**config.mk**
```make
export PLATFORM = asap7
export DESIGN_NAME = gray_step_decoder
export DESIGN_NICKNAME = d
export VERILOG_FILES = /design/src/rtl/gray_pkg.sv /design/src/rtl/gray_to_bin.sv /design/src/rtl/gray_step_decoder.sv
export SDC_FILE = /design/constraint.sdc
export NUM_CORES = 1
export LEC_CHECK = 0
export BUFFER_PORTS_ARGS = -buffer_cell BUFx2_ASAP7_75t_R
export CORE_AREA = 1.2 1.2 8.4 8.6
export CORNER = TC
export DETAILED_ROUTE_END_ITERATION = 8
export DIE_AREA = 0 0 9.6 9.8
export HOLD_SLACK_MARGIN = 2.0
export PLACE_DENSITY_LB_ADDON = 0.2
export SLEW_MARGIN = 20
export SYNTH_ARGS = -nofsm -noshare
export SYNTH_HDL_FRONTEND = slang
export SYNTH_SLANG_ARGS = --single-unit
```
**constraint.sdc**
```tcl
# times in ps, capacitances in fF
create_clock -name clk -period 655 [get_ports clk]
set_input_delay 0 -clock clk [delete_from_list [all_inputs] [get_ports clk]]
set_output_delay 0 -clock clk [all_outputs]
set_load 1 [all_outputs]
```
**src/rtl/gray_pkg.sv**
```systemverilog
// Package: gray_pkg
// Purpose: shared types and helpers for gray-code producers and consumers.
//   - gray_rx_state_t : lock state of the gray receive checker
//   - gray2bin / bin2gray : width-generic conversions. Operands are carried
//     zero-extended in GRAY_MAX_W bits; zero upper bits decode/encode to zero,
//     so callers simply slice the low bits they need.
package gray_pkg;

    localparam int GRAY_MAX_W = 32;

    typedef enum logic [1:0] {
        UNLOCKED = 2'd0,
        LOCKED   = 2'd1,
        ERROR    = 2'd2
    } gray_rx_state_t;

    function automatic logic [GRAY_MAX_W-1:0] gray2bin(input logic [GRAY_MAX_W-1:0] g);
        logic [GRAY_MAX_W-1:0] b;
        b = '0;
        b[GRAY_MAX_W-1] = g[GRAY_MAX_W-1];
        for (int i = GRAY_MAX_W - 2; i >= 0; i--) begin
            b[i] = b[i+1] ^ g[i];
        end
        return b;
    endfunction

    function automatic logic [GRAY_MAX_W-1:0] bin2gray(input logic [GRAY_MAX_W-1:0] b);
        return b ^ (b >> 1);
    endfunction

endpackage

```
**src/rtl/gray_to_bin.sv**
```systemverilog
// Module: gray_to_bin
// Purpose: purely combinational gray -> binary decode (prefix XOR from MSB).
// Ports:
//   gray  in  W  gray-coded value
//   bin   out W  binary value; bin[i] = XOR of gray[W-1:i]
module gray_to_bin #(
    parameter int W = 4
) (
    input  logic [W-1:0] gray,
    output logic [W-1:0] bin
);

    always_comb begin
        bin = '0;
        bin[W-1] = gray[W-1];
        for (int i = W - 2; i >= 0; i--) begin
            bin[i] = bin[i+1] ^ gray[i];
        end
    end

endmodule

```
**src/rtl/gray_step_decoder.sv**
```systemverilog
// Module: gray_step_decoder
// Purpose: receive side of a gray-coded counter link. Registers the gray
//   sample, decodes it in a second stage, and checks that consecutive valid
//   samples differ by +1, -1 or 0 (mod 2^DATA_WIDTH). Tracks lock, direction
//   and a saturating legal-step count; flags illegal jumps.
// Ports:
//   clk        in   1           clock, posedge
//   reset      in   1           synchronous active-high reset
//   gray_in    in   DATA_WIDTH  gray-coded sample
//   gray_vld   in   1           sample valid (no backpressure: every valid is taken)
//   err_clr    in   1           clears err_sticky; ERROR -> UNLOCKED
//   bin_out    out  DATA_WIDTH  decoded value, held while bin_vld=0
//   bin_vld    out  1           one pulse per sample, 2 cycles after gray_vld
//   locked     out  1           FSM in LOCKED
//   dir_up     out  1           direction of last legal step (1=up)
//   err_step   out  1           pulse coincident with bin_vld of an illegal sample
//   err_sticky out  1           held high from err_step until err_clr
//   step_cnt   out  CNT_W       saturating count of +/-1 steps since lock
//   state      out  2           current FSM state, for observation
// Handshake: gray_vld is a qualifier only; the block always accepts a sample
//   when gray_vld=1 and emits exactly one bin_vld pulse for it, unless reset
//   intervenes while the sample is in flight.
module gray_step_decoder
    import gray_pkg::*;
#(
    parameter int DATA_WIDTH = 4,
    parameter int CNT_W      = 16
) (
    input  logic                  clk,
    input  logic                  reset,
    input  logic [DATA_WIDTH-1:0] gray_in,
    input  logic                  gray_vld,
    input  logic                  err_clr,
    output logic [DATA_WIDTH-1:0] bin_out,
    output logic                  bin_vld,
    output logic                  locked,
    output logic                  dir_up,
    output logic                  err_step,
    output logic                  err_sticky,
    output logic [CNT_W-1:0]      step_cnt,
    output gray_rx_state_t        state
);

    logic [DATA_WIDTH-1:0] g_q;
    logic                  v1;
    logic [DATA_WIDTH-1:0] b;
    logic [DATA_WIDTH-1:0] prev_bin;
    logic [DATA_WIDTH-1:0] delta;

    gray_rx_state_t        state_q;
    gray_rx_state_t        state_nxt;
    logic [CNT_W-1:0]      cnt_nxt;
    logic                  dir_nxt;
    logic                  err_step_nxt;
    logic                  sticky_nxt;

    // Stage 1: capture the raw gray sample.
    always_ff @(posedge clk) begin
        if (reset) begin
            g_q <= '0;
            v1  <= 1'b0;
        end else begin
            v1 <= gray_vld;
            if (gray_vld) begin
                g_q <= gray_in;
            end
        end
    end

    // Stage 2: decode.
    gray_to_bin #(.W(DATA_WIDTH)) u_decode (
        .gray (g_q),
        .bin  (b)
    );

    // Modular difference: 1 is an up step, all-ones is a down step, which
    // makes the wrap between 0 and 2^W-1 legal in both directions for free.
    assign delta = b - prev_bin;

    always_comb begin
        state_nxt    = state_q;
        cnt_nxt      = step_cnt;
        dir_nxt      = dir_up;
        err_step_nxt = 1'b0;
        sticky_nxt   = err_sticky;
        if (err_clr) begin
            sticky_nxt = 1'b0;
        end
        case (state_q)
            UNLOCKED: begin
                if (v1) begin
                    cnt_nxt   = '0;
                    state_nxt = LOCKED;
                end
            end
            LOCKED: begin
                if (v1) begin
                    if (delta == DATA_WIDTH'(1)) begin
                        dir_nxt = 1'b1;
                        if (step_cnt != '1) cnt_nxt = step_cnt + CNT_W'(1);
                    end else if (delta == '1) begin
                        dir_nxt = 1'b0;
                        if (step_cnt != '1) cnt_nxt = step_cnt + CNT_W'(1);
                    end else if (delta != '0) begin
                        // An illegal jump overrides a simultaneous err_clr.
                        err_step_nxt = 1'b1;
                        sticky_nxt   = 1'b1;
                        state_nxt    = ERROR;
                    end
                end
            end
            ERROR: begin
                if (err_clr) begin
                    state_nxt = UNLOCKED;
                end
            end
            default: begin
                state_nxt = UNLOCKED;
            end
        endcase
    end

    always_ff @(posedge clk) begin
        if (reset) begin
            state_q    <= UNLOCKED;
            bin_out    <= '0;
            bin_vld    <= 1'b0;
            prev_bin   <= '0;
            dir_up     <= 1'b1;
            err_step   <= 1'b0;
            err_sticky <= 1'b0;
            step_cnt   <= '0;
        end else begin
            state_q    <= state_nxt;
            bin_vld    <= v1;
            dir_up     <= dir_nxt;
            err_step   <= err_step_nxt;
            err_sticky <= sticky_nxt;
            step_cnt   <= cnt_nxt;
            if (v1) begin
                bin_out  <= b;
                prev_bin <= b;
            end
        end
    end

    assign locked = (state_q == LOCKED);
    assign state  = state_q;

endmodule

```
==> results.md, run 1 <==
Synthesis:
- Summing the areas of all compound-gate instances in the mapped netlist gives between 20 and 25% of the synthesized area.
- For this run, the number of Yosys warnings is 1.
- The post-synthesis sequential element count is 31.
- In the post-synthesis netlist, the biggest area contributors are DFFHQNx1 32%, INVx1 5.4%, OA211x2 4.9%, NAND2x1 4.3%, OR3x1 4.3%.
- The sequential fraction of the synthesis area is 31.9%.
- The post-synth net total is between 200 and 250.
- The top cell type by area accounts for between 30% and 40% of the synthesized area.
- Synthesis produced a netlist whose cell count is 227.
- The number of different library cells used by synthesis comes to 40.
- After synthesis, the largest family of logic cells by area is simple AND/OR/NAND/NOR gates.
- The average footprint of a synthesized cell is 0.125 sq um.
- The post-synthesis cell area is 28.4 sq um.
- DFFHQNx1 takes more of the synthesized area than any other cell.
- The simple-gate share of the synthesized area is 30.3%.
- Summing the areas of all xor and xnor instances in the mapped netlist gives 6.27% of the synthesized area.
- Of the total synthesized cell area, the portion taken by full adders, half adders and majority gates is 1.23%.

GRT:
- The number of global-route vias before repair came to about 2000.
- The total track usage is 7.33%.
- The total overflow reported by the global router is 0.
- Entering global routing, the biggest net connects 21 pins.
- The first-pass GRT wire length is around 900 um.

Placement:
- The congestion estimate from routability-driven global placement came to 0.527.
- The count of input and output buffers is 34.
- The placed instance count is 305.
- Summing all placed instances gives a cell area of 31.6 sq um.
- OpenSTA, run right after detailed placement, puts the worst setup slack at 127 ps.
- The wire-length estimate of the detail-placed layout is 395 um.

Final layout:
- The antenna diode count is 0.
- The number of filler instances in the final layout is 278.
- From synthesis to final layout, the design area changed by 16.7%.
- After the flow finishes, the layout carries non-filler instances totaling 325.
- In the final layout, flip-flops and latches occupy 9.04 sq um.
- The leading cell type in the layout, fill and taps excluded is BUFx2.
- In the layout the commonest cells are 54 x BUFx2, 35 x INVx1, 31 x DFFHQNx1.
- The multi-input combinational cell area is ~17 sq um.
- In the final design database the tool counted 283 nets.
- With fillers left out, the area of the finished cells amounts to 33.1 sq um.
- The post-route netlist has between 40% and 50% of its cells at a drive strength greater than 1.
- For this run, the share of the core covered by cells in the final layout is about two thirds.

Routing:
- Detailed routing inserted a total of ~2200 vias.
- The number of DRC violations after detailed routing is 0.
- The wire length on M3 is 259 um.
- After detailed routing, the average wire length per cell comes to 1.68 um.
- The iteration-0 DRC count of the detailed router is 37.
- After detailed routing, the wire length on M2 is roughly 220 um.
- The per-cell via count in the routed design is 6.79.
- The final routed wirelength across all metal layers is 546 um.
- After detailed routing, the M4 layer carries about 52 um of wire.
- For this run, the detailed router's first-pass iteration total came to 4.
- The count of nets left with antenna violations once routing finished came out at 0.

Pwr:
- Across the VDD grid, the largest voltage drop is 870 uV.
- The total leakage power is 0.0289 uW.
- The switching power of the nets is ~44 uW.
- The combinational share of power is between 30% and 40%.
- The internal portion of the total power is 84.3 uW.
- The sequential share of power is a little under half.
- Power spread over the standard cell area amounts to 3870 nW/um^2.
- The fraction of power spent switching nets is approximately a third.
- The clock share of power is 21.4%.

Status:
- The flow ran to the end, and the final reports show no timing, DRC or antenna violations.

Critical path:
- The setup path with the least slack is of type flop to flop.
- The data arrival time of the critical path is 568 ps.
- The worst setup path is captured at a flop.
- Data on the critical path is required at its endpoint by 694 ps.
- The nature of the critical path startpoint is a flop.
- The peak fanout along the critical path is 16.

Clocking:
- The buffer depth of the longest clock path is 2.
- CTS built an H-tree with a depth of 2.
- Buffers added to address setup during post-CTS repair amount to 0.
- Post-CTS repair changed the size of 0 cells.
- The number of clock sinks is 31.
- At the later pin of the worst-skew pair, clock insertion delay measures roughly 50 ps.
- Buffers inserted during clock tree synthesis total 5.
- The number of hold buffers added after CTS was 14.
- TritonCTS built the clock tree.
- The CTS clock-pin slew for the worst setup and hold paths is 28 ps.
- The buffer type at the clock tree root is BUFx2.

STA:
- Clock skew on the completed layout was measured at ~3.5 ps.
- The number of max-slew violations in the final report is 0.
- The post-route minimum period is ~530 ps.
- The count of endpoints failing setup in the final report is 0.
- Setup repair after global routing left no endpoint under its margin.
- Measured against its own limit, the worst slew margin works out to 55.7%.
- The part of the cycle the worst path needs is 80.7%.
- Timing would allow up to around 1.9 GHz.
- The final-report hold violation count is 0.
- Setup slack closes at 126 ps.
- For the pin with the worst max-slew slack, the measured transition is 142 ps.
- Setup total negative slack on the finished layout was measured at 0 ps.

Flow run:
- The max-capacitance violation count is 0.

Floorplanning:
- The initial utilization of the core area, before any placement, comes to 56.7%.
- The floorplan step defined a die boundary enclosing approximately 94 sq um.
- The floorplan step set the die width to 9.60 um.
- The area of the core is 50.0 sq um.
- The number of primary I/O pins is 35.
- The number of cell rows is 26.
- Measured along the y axis, the die boundary spans about 10 um.

Min path:
- The type of the worst min-delay path is input pin to flop.
==> cell families after synthesis <==
kind of cell               count (synthesis)
AOI/OAI and AO/OA                         50
xor gates and xnor gates                  11
adders and majority gates                  2
buffers and inverters                     44
DFF                                       31
and+or+nand+nor                           89
==> registers in the layout, indices dropped and copies added, names as in the netlist <==
register	cells
bin_vld	1
v1	1
prev_bin	4
step_cnt	16
dir_up	1
err_step	1
state	2
g_q	4
err_sticky	1
==> worst max-delay path: stages (launching register included) <==
cell and delay, ps:
DFFHQNx1 75, XOR2x2 52, XNOR2x2 51, XNOR2x2 36, NOR2x1 13, FAx1 88, NAND2x1 40, OR4x1 25
AND4x2 65, OA211x2 41, OA31x2 26
==> per-layer routing <==
layer | GRT usage (%) | part of all wire (%)
M7 | 0 | 0
M6 | 0 | 0
M5 | 1.85 | 2.4
M4 | 3.33 | 9.5
M3 | 14.0 | 47
M2 | 16.5 | 40
==> final timing paths <==
check / slack (ps) / start / end / cells after the start
min reg2reg: 59 / step_cnt[15] / step_cnt[15] / 1
max reg2reg: 126 / g_q[3] / step_cnt[14] / 10
min: 4 / reset / step_cnt[3] / 3
max: 126 / g_q[3] / step_cnt[14] / 10
==> cell usage after synthesis, drive strengths merged <==
library cell	count
AND2	8
AND3	10
AND4	5
AND5	2
AO21	4
AO221	7
AO32	1
AOI21	4
AOI211	2
AOI221	1
BUF	8
DFFHQN	31
FA	1
INV	36
MAJ	1
NAND2	16
NOR2	11
NOR3	2
OA21	10
OA211	12
OA221	1
OA31	1
OAI21	6
OAI22	1
OR2	6
OR3	15
OR4	10
OR5	4
XNOR2	8
XOR2	3
==> power by group through the flow <==
stage	combinational [uW]	sequential, uW	clock, uW
final	40.8	59.7	27.4
after global routing	43.0	59.8	29.2
after CTS	40.7	59.7	27.4
after detailed placement	39.3	62.0	0
after global placement	39.1	62.0	0
after floorplan	36.4	61.5	0
==> metrics by stage <==
stage | hold slack (ps) | total power [uW]
2_1_floorplan | 7.04 | 97.9
3_3_place_gp | 25.4 | 101
3_5_place_dp | 25.7 | 101
4_1_cts | 2.01 | 128
5_1_grt | 2.86 | 132
6_report | 3.92 | 128
==> layout make-up <==
cell class	count	area share (%)
inverters	36	4.80
clock buffers	6	1.32
well taps	52	4.58
flip-flops and latches	31	27.3
repair buffers	48	10.6
multi-input cells	152	51.4
(Power assumes the default switching activity.)
==> run 2, diff against run 1 <==
--- a/config.mk
+++ b/config.mk
@@ -5,11 +5,12 @@
 export SDC_FILE = /design/constraint.sdc
 export NUM_CORES = 1
 export LEC_CHECK = 0
+export ABC_AREA = 1
 export BUFFER_PORTS_ARGS = -buffer_cell BUFx2_ASAP7_75t_R
-export CORE_AREA = 1.2 1.2 8.4 8.6
+export CORE_AREA = 1.2 1.2 8.9 9.1
 export CORNER = TC
 export DETAILED_ROUTE_END_ITERATION = 8
-export DIE_AREA = 0 0 9.6 9.8
+export DIE_AREA = 0 0 10.1 10.3
 export HOLD_SLACK_MARGIN = 2.0
 export PLACE_DENSITY_LB_ADDON = 0.2
 export SLEW_MARGIN = 20
==> constraint.sdc (replaced) <==
# times in ps, capacitances in fF
create_clock -name clk -period 505 [get_ports clk]
set_input_delay 0 -clock clk [delete_from_list [all_inputs] [get_ports clk]]
set_output_delay 0 -clock clk [all_outputs]
set_load 1 [all_outputs]
==> run 2 against run 1 <==
  * Clock power up 140%
  * Wire length increased by 0.73%
  * Sequential share of layout area shrank 4.6 points
  * Critical path depth is 6 higher
  * Fmax rose by 9.0%
  * Die area is 11% higher
  * Critical endpoint unchanged
  * Largest power group unchanged
==> results.md, run 2 <==
Status:
- The flow ran to the end, and the final reports show no timing, DRC or antenna violations.

Floorplanning:
- Once the floorplan was initialized, standard cells occupied 56.7% of the core.
- Measured along the y axis, the die boundary spans 10.3 um.
- The horizontal die dimension is 10.1 um.
- The die area is 104 sq um.
- After floorplanning, the core was sized to cover 57.6 sq um.
- For this design the top-level I/O count stands at 35.
- The number of cell rows is 28.

GRT:
- Entering global routing, the biggest net connects 24 pins.
- Global routing used 6.84% of the available tracks.
- The number of global-route vias before repair is 2282.
- The first global-routing pass estimated 945 um of wire.
- The total overflow reported by the global router is 0.

STA:
- The final-report hold violation count came to 0.
- The count of endpoints failing setup in the final report is 0.
- Subtracting the final worst setup slack from the clock period gives ~490 ps.
- For this run, the top clock speed supported by timing is between 2 and 2.5 GHz.
- The transition time at the pin with the least slew margin is 105 ps.
- The part of the cycle the worst path needs is 96.1%.
- Between clock sinks in the finished design, the worst skew comes to 4.31 ps.
- The number of max-slew violations in the final report came to 0.
- Headroom to the max-slew limit came out at between 60% and 70%.

Synthesis:
- The sequential fraction of the synthesis area is 27.7%.
- After synthesis, the most frequently instantiated cells are 45 x INVx1, 40 x NOR2x1, 31 x DFFHQNx1, 31 x NAND2x1, 25 x OAI21x1.
- Yosys attributes the largest share of cell area to DFFHQNx1 28%, NOR2x1 11%, OAI21x1 8.9%, NAND2x1 8.3%, AOI21x1 7.1%.
- The number of warnings reported in the yosys synthesis log is 1.
- The unique cell type count in the Yosys netlist is 24.
- Averaged over all synthesized cells, the footprint is about 0.12 sq um.
- The most common cell in the synthesized netlist is INVx1.
- For this run, the leading register cell type out of synthesis is DFFHQNx1.
- The fraction of registers with async set or reset after synthesis is 0%.
- The cell count after synthesis came out at 280.
- In this run the biggest area consumer among cell types represents 27.7% of the synthesized area.
- When the netlist entered floorplanning its net count stood at 289.
- The synthesized netlist occupies a cell area of about 33 sq um.
- The post-synthesis sequential element count is 31.
- Of all cell types, the one taking the most synthesized area is DFFHQNx1.

Clocking:
- Counting the buffers created by CTS gives 5.
- TritonCTS built the clock tree.
- The buffer type at the clock tree root is BUFx2.
- For this design, the sink count on the clock tree is 31.
- The buffer depth of the longest clock path is 2.
- Clock-pin slew was measured on the worst setup and hold paths at 31 ps.
- Clock latency on the worst-skew pair, taken at its later pin, is 51 ps.
- The number of H-tree levels is 2.

Pwr:
- The areal power density over the cells is 5820 nW/um^2.
- The total leakage power is 0.0333 uW.
- The maximum resistive drop on vdd is 2230 uV.

Final layout:
- In the final layout, flip-flops and latches occupy 9.04 sq um.
- The finished layout holds 401 standard cells, fillers aside.
- The register with the most flip-flops in the layout has 16 of them.
- In the final layout, the registers with the most flip-flops are step_cnt: 16 flops, g_q: 4 flops, prev_bin: 4 flops.
- The library cells used most frequently in the layout, excluding fill and tap cells, are 59 x BUFx2, 45 x INVx1, 40 x NOR2x1.
- The number of filler instances in the final layout is 350.
- The area growth from synthesis to layout is 21.8%.
- The proportion of layout cells with a drive suffix above 1 is 36.5%.
- The number of nets in the layout is 353.
- Ranked by flip-flop count, first place goes to step_cnt.
- The final design instance area without fill is 39.7 sq um.
- The leading cell type in the layout, fill and taps excluded is BUFx2.
- The antenna diode count is 0.
- The multi-input combinational cell area is ~20 sq um.

Flow run:
- Max-cap violations in this run came to 0.

Critical path:
- The worst setup path is of the flop to flop kind.
- The category of the worst setup path capture point is a flop.
- At the worst endpoint, the arrival time is 539 ps.
- At the worst endpoint, the required time is about 560 ps.
- The peak fanout along the critical path is 16.
- The nature of the critical path startpoint is a flop.

Routing:
- The topmost layer with routed signal wires is M5.
- The routed design uses 250 um of M3 wire.
- The routed design uses about 46 um of M4 wire.
- The iteration-0 DRC count of the detailed router is 31.
- The routed design has 550 um of wire.
- The per-cell via count in the routed design is 5.84.
- The total iterations of the first detailed-routing run is 2.
- For this run, design rule violations remaining after detail routing come to 0.
- The remaining antenna violation count is 0.
- The final routed wire length divided by cell count is roughly 1.4 um.
- The post-route M2 wirelength is ~240 um.
- The count of vias placed by the detailed router is 2343.

Placement:
- Once placement finished, the instance area stood at 36.3 sq um.
- The routability-driven placement congestion ratio is ~0.54.
- The placed instance count is 365.
- Once detailed placement completed, the half-perimeter wirelength came to 427 um.
- Buffers placed on the I/O ports in this run total 34.

Min path:
- The worst hold path belongs to the class input pin to flop.
-- run 2: cell count changes in the layout (fill, tap and decap cells not counted), sizes merged, moves of 12 or more --
cell	change
NAND2	+19
INV	+13
OAI21	+19
NOR2	+43
BUF	+19
AOI21	+16
OR3	-12
-- run 2: worst paths after layout --
kind                                   start            to  slack (ps)  cells past startpoint
worst max-delay path                  g_q[3]  step_cnt[14]          20                     16
worst min-delay path                   reset      state[0]           3                      4
worst max register to register        g_q[3]  step_cnt[14]          20                     16
worst min register to register  step_cnt[15]  step_cnt[15]          58                      1
-- run 2: what timing repair did --
action                                  4_1_cts  5_1_grt
gates resized for setup                       0        2
hold buffers                                 19        0
hold endpoints to repair                     12        0
endpoints found under the setup margin        0        1
setup buffers                                 0        7
-- run 2: worst max-delay path: stages, from the launching register on --
cell,delay [ps]
DFFHQNx1,65
BUFx3,25
XNOR2x2,45
NOR2x1,20
OAI21x1,18
AOI21x1,26
FAx1,66
INVx1,27
NOR2x1,20
NAND2x1,18
AOI21x1,12
AOI21x1,25
AOI21x1,16
BUFx10,35
NAND2x2,19
AOI21x1,11
BUFx2,21
-- run 2: metal layers --
layer  vias to the layer above  track usage [%]
M5                           0             2.08
M1                        1000                -
M2                        1225             15.9
M7                           -                0
M4                          22             2.97
M6                           0                0
M3                          96             12.5
-- run 2: power breakdown --
part / leakage [uW] / internal [uW] / switching (uW)
Clock: 0.00143 / 39.8 / 26.1
Combinational: 0.0250 / 34.0 / 48.6
Sequential: 0.00692 / 77.9 / 4.73
-- run 2: kinds of logic (layout without fill, tap and decap cells) --
group	count (synthesis)	after routing	share of synthesized area, %
buffers and inverters	57	122	9.16
AO/OA/AOI/OAI	66	66	22.5
adder cells (fa/ha/maj)	1	1	0.626
XOR/XNOR	10	10	4.92
flip-flops	31	31	27.7
AND/OR/NAND/NOR	115	115	35.1
-- run 2: area by class of cell --
| cell class | instances | share of cell area, % |
|---|---|---|
| clock buffer | 8 | 2.72 |
| inverter | 49 | 5.54 |
| multi-input combinational | 192 | 51.9 |
| sequential | 31 | 22.8 |
| tap | 56 | 4.11 |
| timing repair buffer | 65 | 13.0 |
-- run 2: metrics by stage --
stage / util [%] / hold slack, ps / worst slack, ps / setup TNS, ps / power [uW]
after floorplan: - / 10.7 / 37.9 / 0 / 152
after global placement: 63.0 / 27.2 / 33.7 / 0 / 162
after detailed placement: 63.0 / 27.4 / 27.4 / 0 / 163
after CTS: 67.3 / 2.03 / 18.0 / 0 / 228
after global routing: 69.0 / 2.49 / -0.540 / -0.540 / 239
final: 69.0 / 3.29 / 19.9 / 0 / 231
==> run 3, diff against run 2 <==
--- a/config.mk
+++ b/config.mk
@@ -11,6 +11,7 @@
 export CORNER = TC
 export DETAILED_ROUTE_END_ITERATION = 8
 export DIE_AREA = 0 0 10.1 10.3
+export GPL_TIMING_DRIVEN = 0
 export HOLD_SLACK_MARGIN = 2.0
 export PLACE_DENSITY_LB_ADDON = 0.2
 export SLEW_MARGIN = 20
==> run 3 against run 2 <==
  * Largest power group unchanged
  * Sequential cell count did not move
  * Combinational power shrank 1%
  * Worst setup slack better by 0.82 ps
  * Worst hold slack better by 6.2 ps
  * Critical path depth is 2 lower
  * Sequential power decreased by 0.7%
  * Die area stayed put
  * Register-to-register slack hardly changed
  * Wire length decreased by 2.0%
  * Clock power shrank 30%
  * Sequential share of layout area rose by 0.43 points
==> results.md, run 3 (synthesis results as in run 2) <==
Status:
- The flow ran to the end, and the final reports show no timing, DRC or antenna violations.

Placement:
- The worst setup slack before clock tree synthesis is between 4 and 5 ps.
- The count of input and output buffers is 33.
- The placed wire-length estimate is 435 um.
- Once placement finished, the instance area stood at approximately 37 sq um.
- In this run, placement finished with an instance count of 369.
- The routability-driven placement congestion ratio is roughly 0.54.

Routing:
- The iteration-0 DRC count of the detailed router is 29.
- The remaining antenna violation count is 0.
- The final routed wire length divided by cell count is ~1.4 um.
- The count of vias placed by the detailed router is 2345.
- After detailed routing, the number of remaining DRC violations is 0.
- The per-cell via count in the routed design is 5.89.
- For this run, the detailed router's first-pass iteration total came to 2.
- The final routed wirelength across all metal layers is 539 um.

STA:
- The worst pin sits at a relative slew slack of a little under three quarters.
- The fmax is a little over 2 GHz.
- The post-route minimum period is approximately 480 ps.
- The final-report hold violation count was 0.
- The worst path setup slack after routing is 20.7 ps.
- The number of max-slew violations in the final report came to 0.
- Dividing the final minimum period by the clock period gives 95.9%.
- The hold slack is 9.53 ps.
- The maximum clock skew at final layout is 4.39 ps.
- Setup violations remaining at the end of the flow were counted as 0.
- At the pin with the least slew margin, the transition time is approximately 93 ps.

Clocking:
- The insertion delay of the later-clocked pin in the worst-skew pair is 50 ps.
- No sink is reached through more buffers than the 2 on the longest clock path.
- TritonCTS built the clock tree.
- The number of clock sinks is 31.
- The root buffer cell chosen for the clock tree is BUFx2.
- The CTS clock-pin slew for the worst setup and hold paths is 28 ps.
- The number of H-tree levels is 2.
- In this run, CTS created clock tree buffers numbering 5.

Floorplanning:
- The die is 10.1 um wide.
- The core region is 57.6 sq um.
- The number of cell rows is 28.
- The number of primary I/O pins is 35.
- The die area is 104 sq um.
- For this configuration, the core starts out at a cell density of 56.7%.
- The die boundary height is approximately 10 um.

Pwr:
- VDD sags by at most approximately 1500 uV.
- Net switching is 36.8% of the power.
- The switching power of the nets is 77.3 uW.
- The combinational share of power is 38.9%.
- The clock share of power is 22.1%.
- The power consumption is 210 uW.
- In this run the static leakage power is ~0.032 uW.
- Cell internal power was estimated by the tool at 133 uW.
- Per report_power, the sequential group accounts for 39.0% of the total.
- In this run the power density over the cells is 5390 nW/um^2.

Final layout:
- The antenna diode count is 0.
- The largest registers in the layout are step_cnt: 16 flops, g_q: 4 flops, prev_bin: 4 flops.
- In the final layout, the share of cells above drive strength 1 is 36.0%.
- The leading cell type in the layout, fill and taps excluded is BUFx2.
- The flip-flop count of the largest register after layout is 16.
- Fill cells in the final layout number 338.
- Summing all multi-input logic gate instances after layout gives 20.6 sq um.
- The final design instance area without fill is 39.0 sq um.
- The number of nets in the layout is 350.
- From synthesis to final layout, the design area changed by 19.5%.
- Across the whole layout, storage elements account for 9.04 sq um.
- The final instance count without filler cells is 398.
- In the layout the commonest cells are 64 x BUFx2, 45 x INVx1, 40 x NOR2x1.
- step_cnt holds more flip-flops than any other register.

Critical path:
- The critical path start-end classification is flop to flop.
- The worst setup path is launched from a flop.
- At the worst endpoint, the arrival time is 523 ps.
- The endpoint required time on the critical path is 544 ps.
- The category of the worst setup path capture point is a flop.
- For flop-to-flop paths, the worst setup slack is 21 ps.
- The peak fanout along the critical path is 10.

Min path:
- The type of the worst min-delay path is input pin to flop.

GRT:
- The number of global-route vias before repair is approximately 2200.
- The first-pass GRT wire length is 939 um.
- The total overflow reported by the global router is 0.
- The maximum number of pins on one net before global-route repair is 11.
- The total track usage is 6.79%.

Flow run:
- Across the run, the number of max-cap violations was 0.
[run 3: critical path: stages, from the launching register on]
cell      delay [ps]
DFFHQNx1          67
XOR2x2            52
XOR2x2            48
NAND2x2           12
AOI21x1           24
FAx1              56
INVx1             24
NOR2x1            19
NAND2x1           13
AOI21x1           15
AOI21x1           19
AOI21x1           52
BUFx12f           39
NOR2x2            15
NOR2x2            11
[run 3: power by group through the flow]
stage	combinational (uW)	clock, uW	sequential, uW
floorplan	67.7	0	84.8
global placement	77.3	0	85.2
detailed placement	77.8	0	85.2
CTS	80.4	47.1	82.2
global route	86.4	49.6	82.4
finish	81.6	46.4	82.0
[run 3: final timing paths]
path                            depth (start not counted)           end    startpoint
worst max-delay path                                   14  step_cnt[12]        g_q[2]
worst min-delay path                                    6    err_sticky       err_clr
worst max register to register                         14  step_cnt[12]        g_q[2]
worst min register to register                          1  step_cnt[15]  step_cnt[15]
[run 3: routing by layer]
metal,wire length [um],GRT usage (%),share of wire [%],vias to the layer above
M3,248,12.3,46,103
M4,49,2.85,9.1,22
M1,-,-,-,994
M7,0,0,0,-
M2,229,16.5,42,1226
M5,12,1.65,2.2,0
M6,0,0,0,0
[run 3: area by class of cell]
type | instances | share of cell area [%]
Multi-Input combinational cell | 192 | 52.8
Sequential cell | 31 | 23.2
Timing Repair Buffer | 54 | 10.2
Inverter | 49 | 5.65
Tap cell | 56 | 4.19
Buffer | 8 | 2.09
Clock buffer | 8 | 1.83
[run 3: what timing repair did]
action                                  in CTS  in global routing
endpoints found under the setup margin       0                 11
setup buffers                                0                  3
hold buffers                                18                  0
gates resized for setup                      0                  1
hold endpoints to repair                    12                  0
[run 3: through the flow]
stage / TNS (ps) / utilization (%)
after floorplan: 0 / -
after global placement: 0 / 63.7
after detailed placement: 0 / 63.7
after CTS: 0 / 67.2
after global routing: -7.31 / 67.7
final: 0 / 67.7
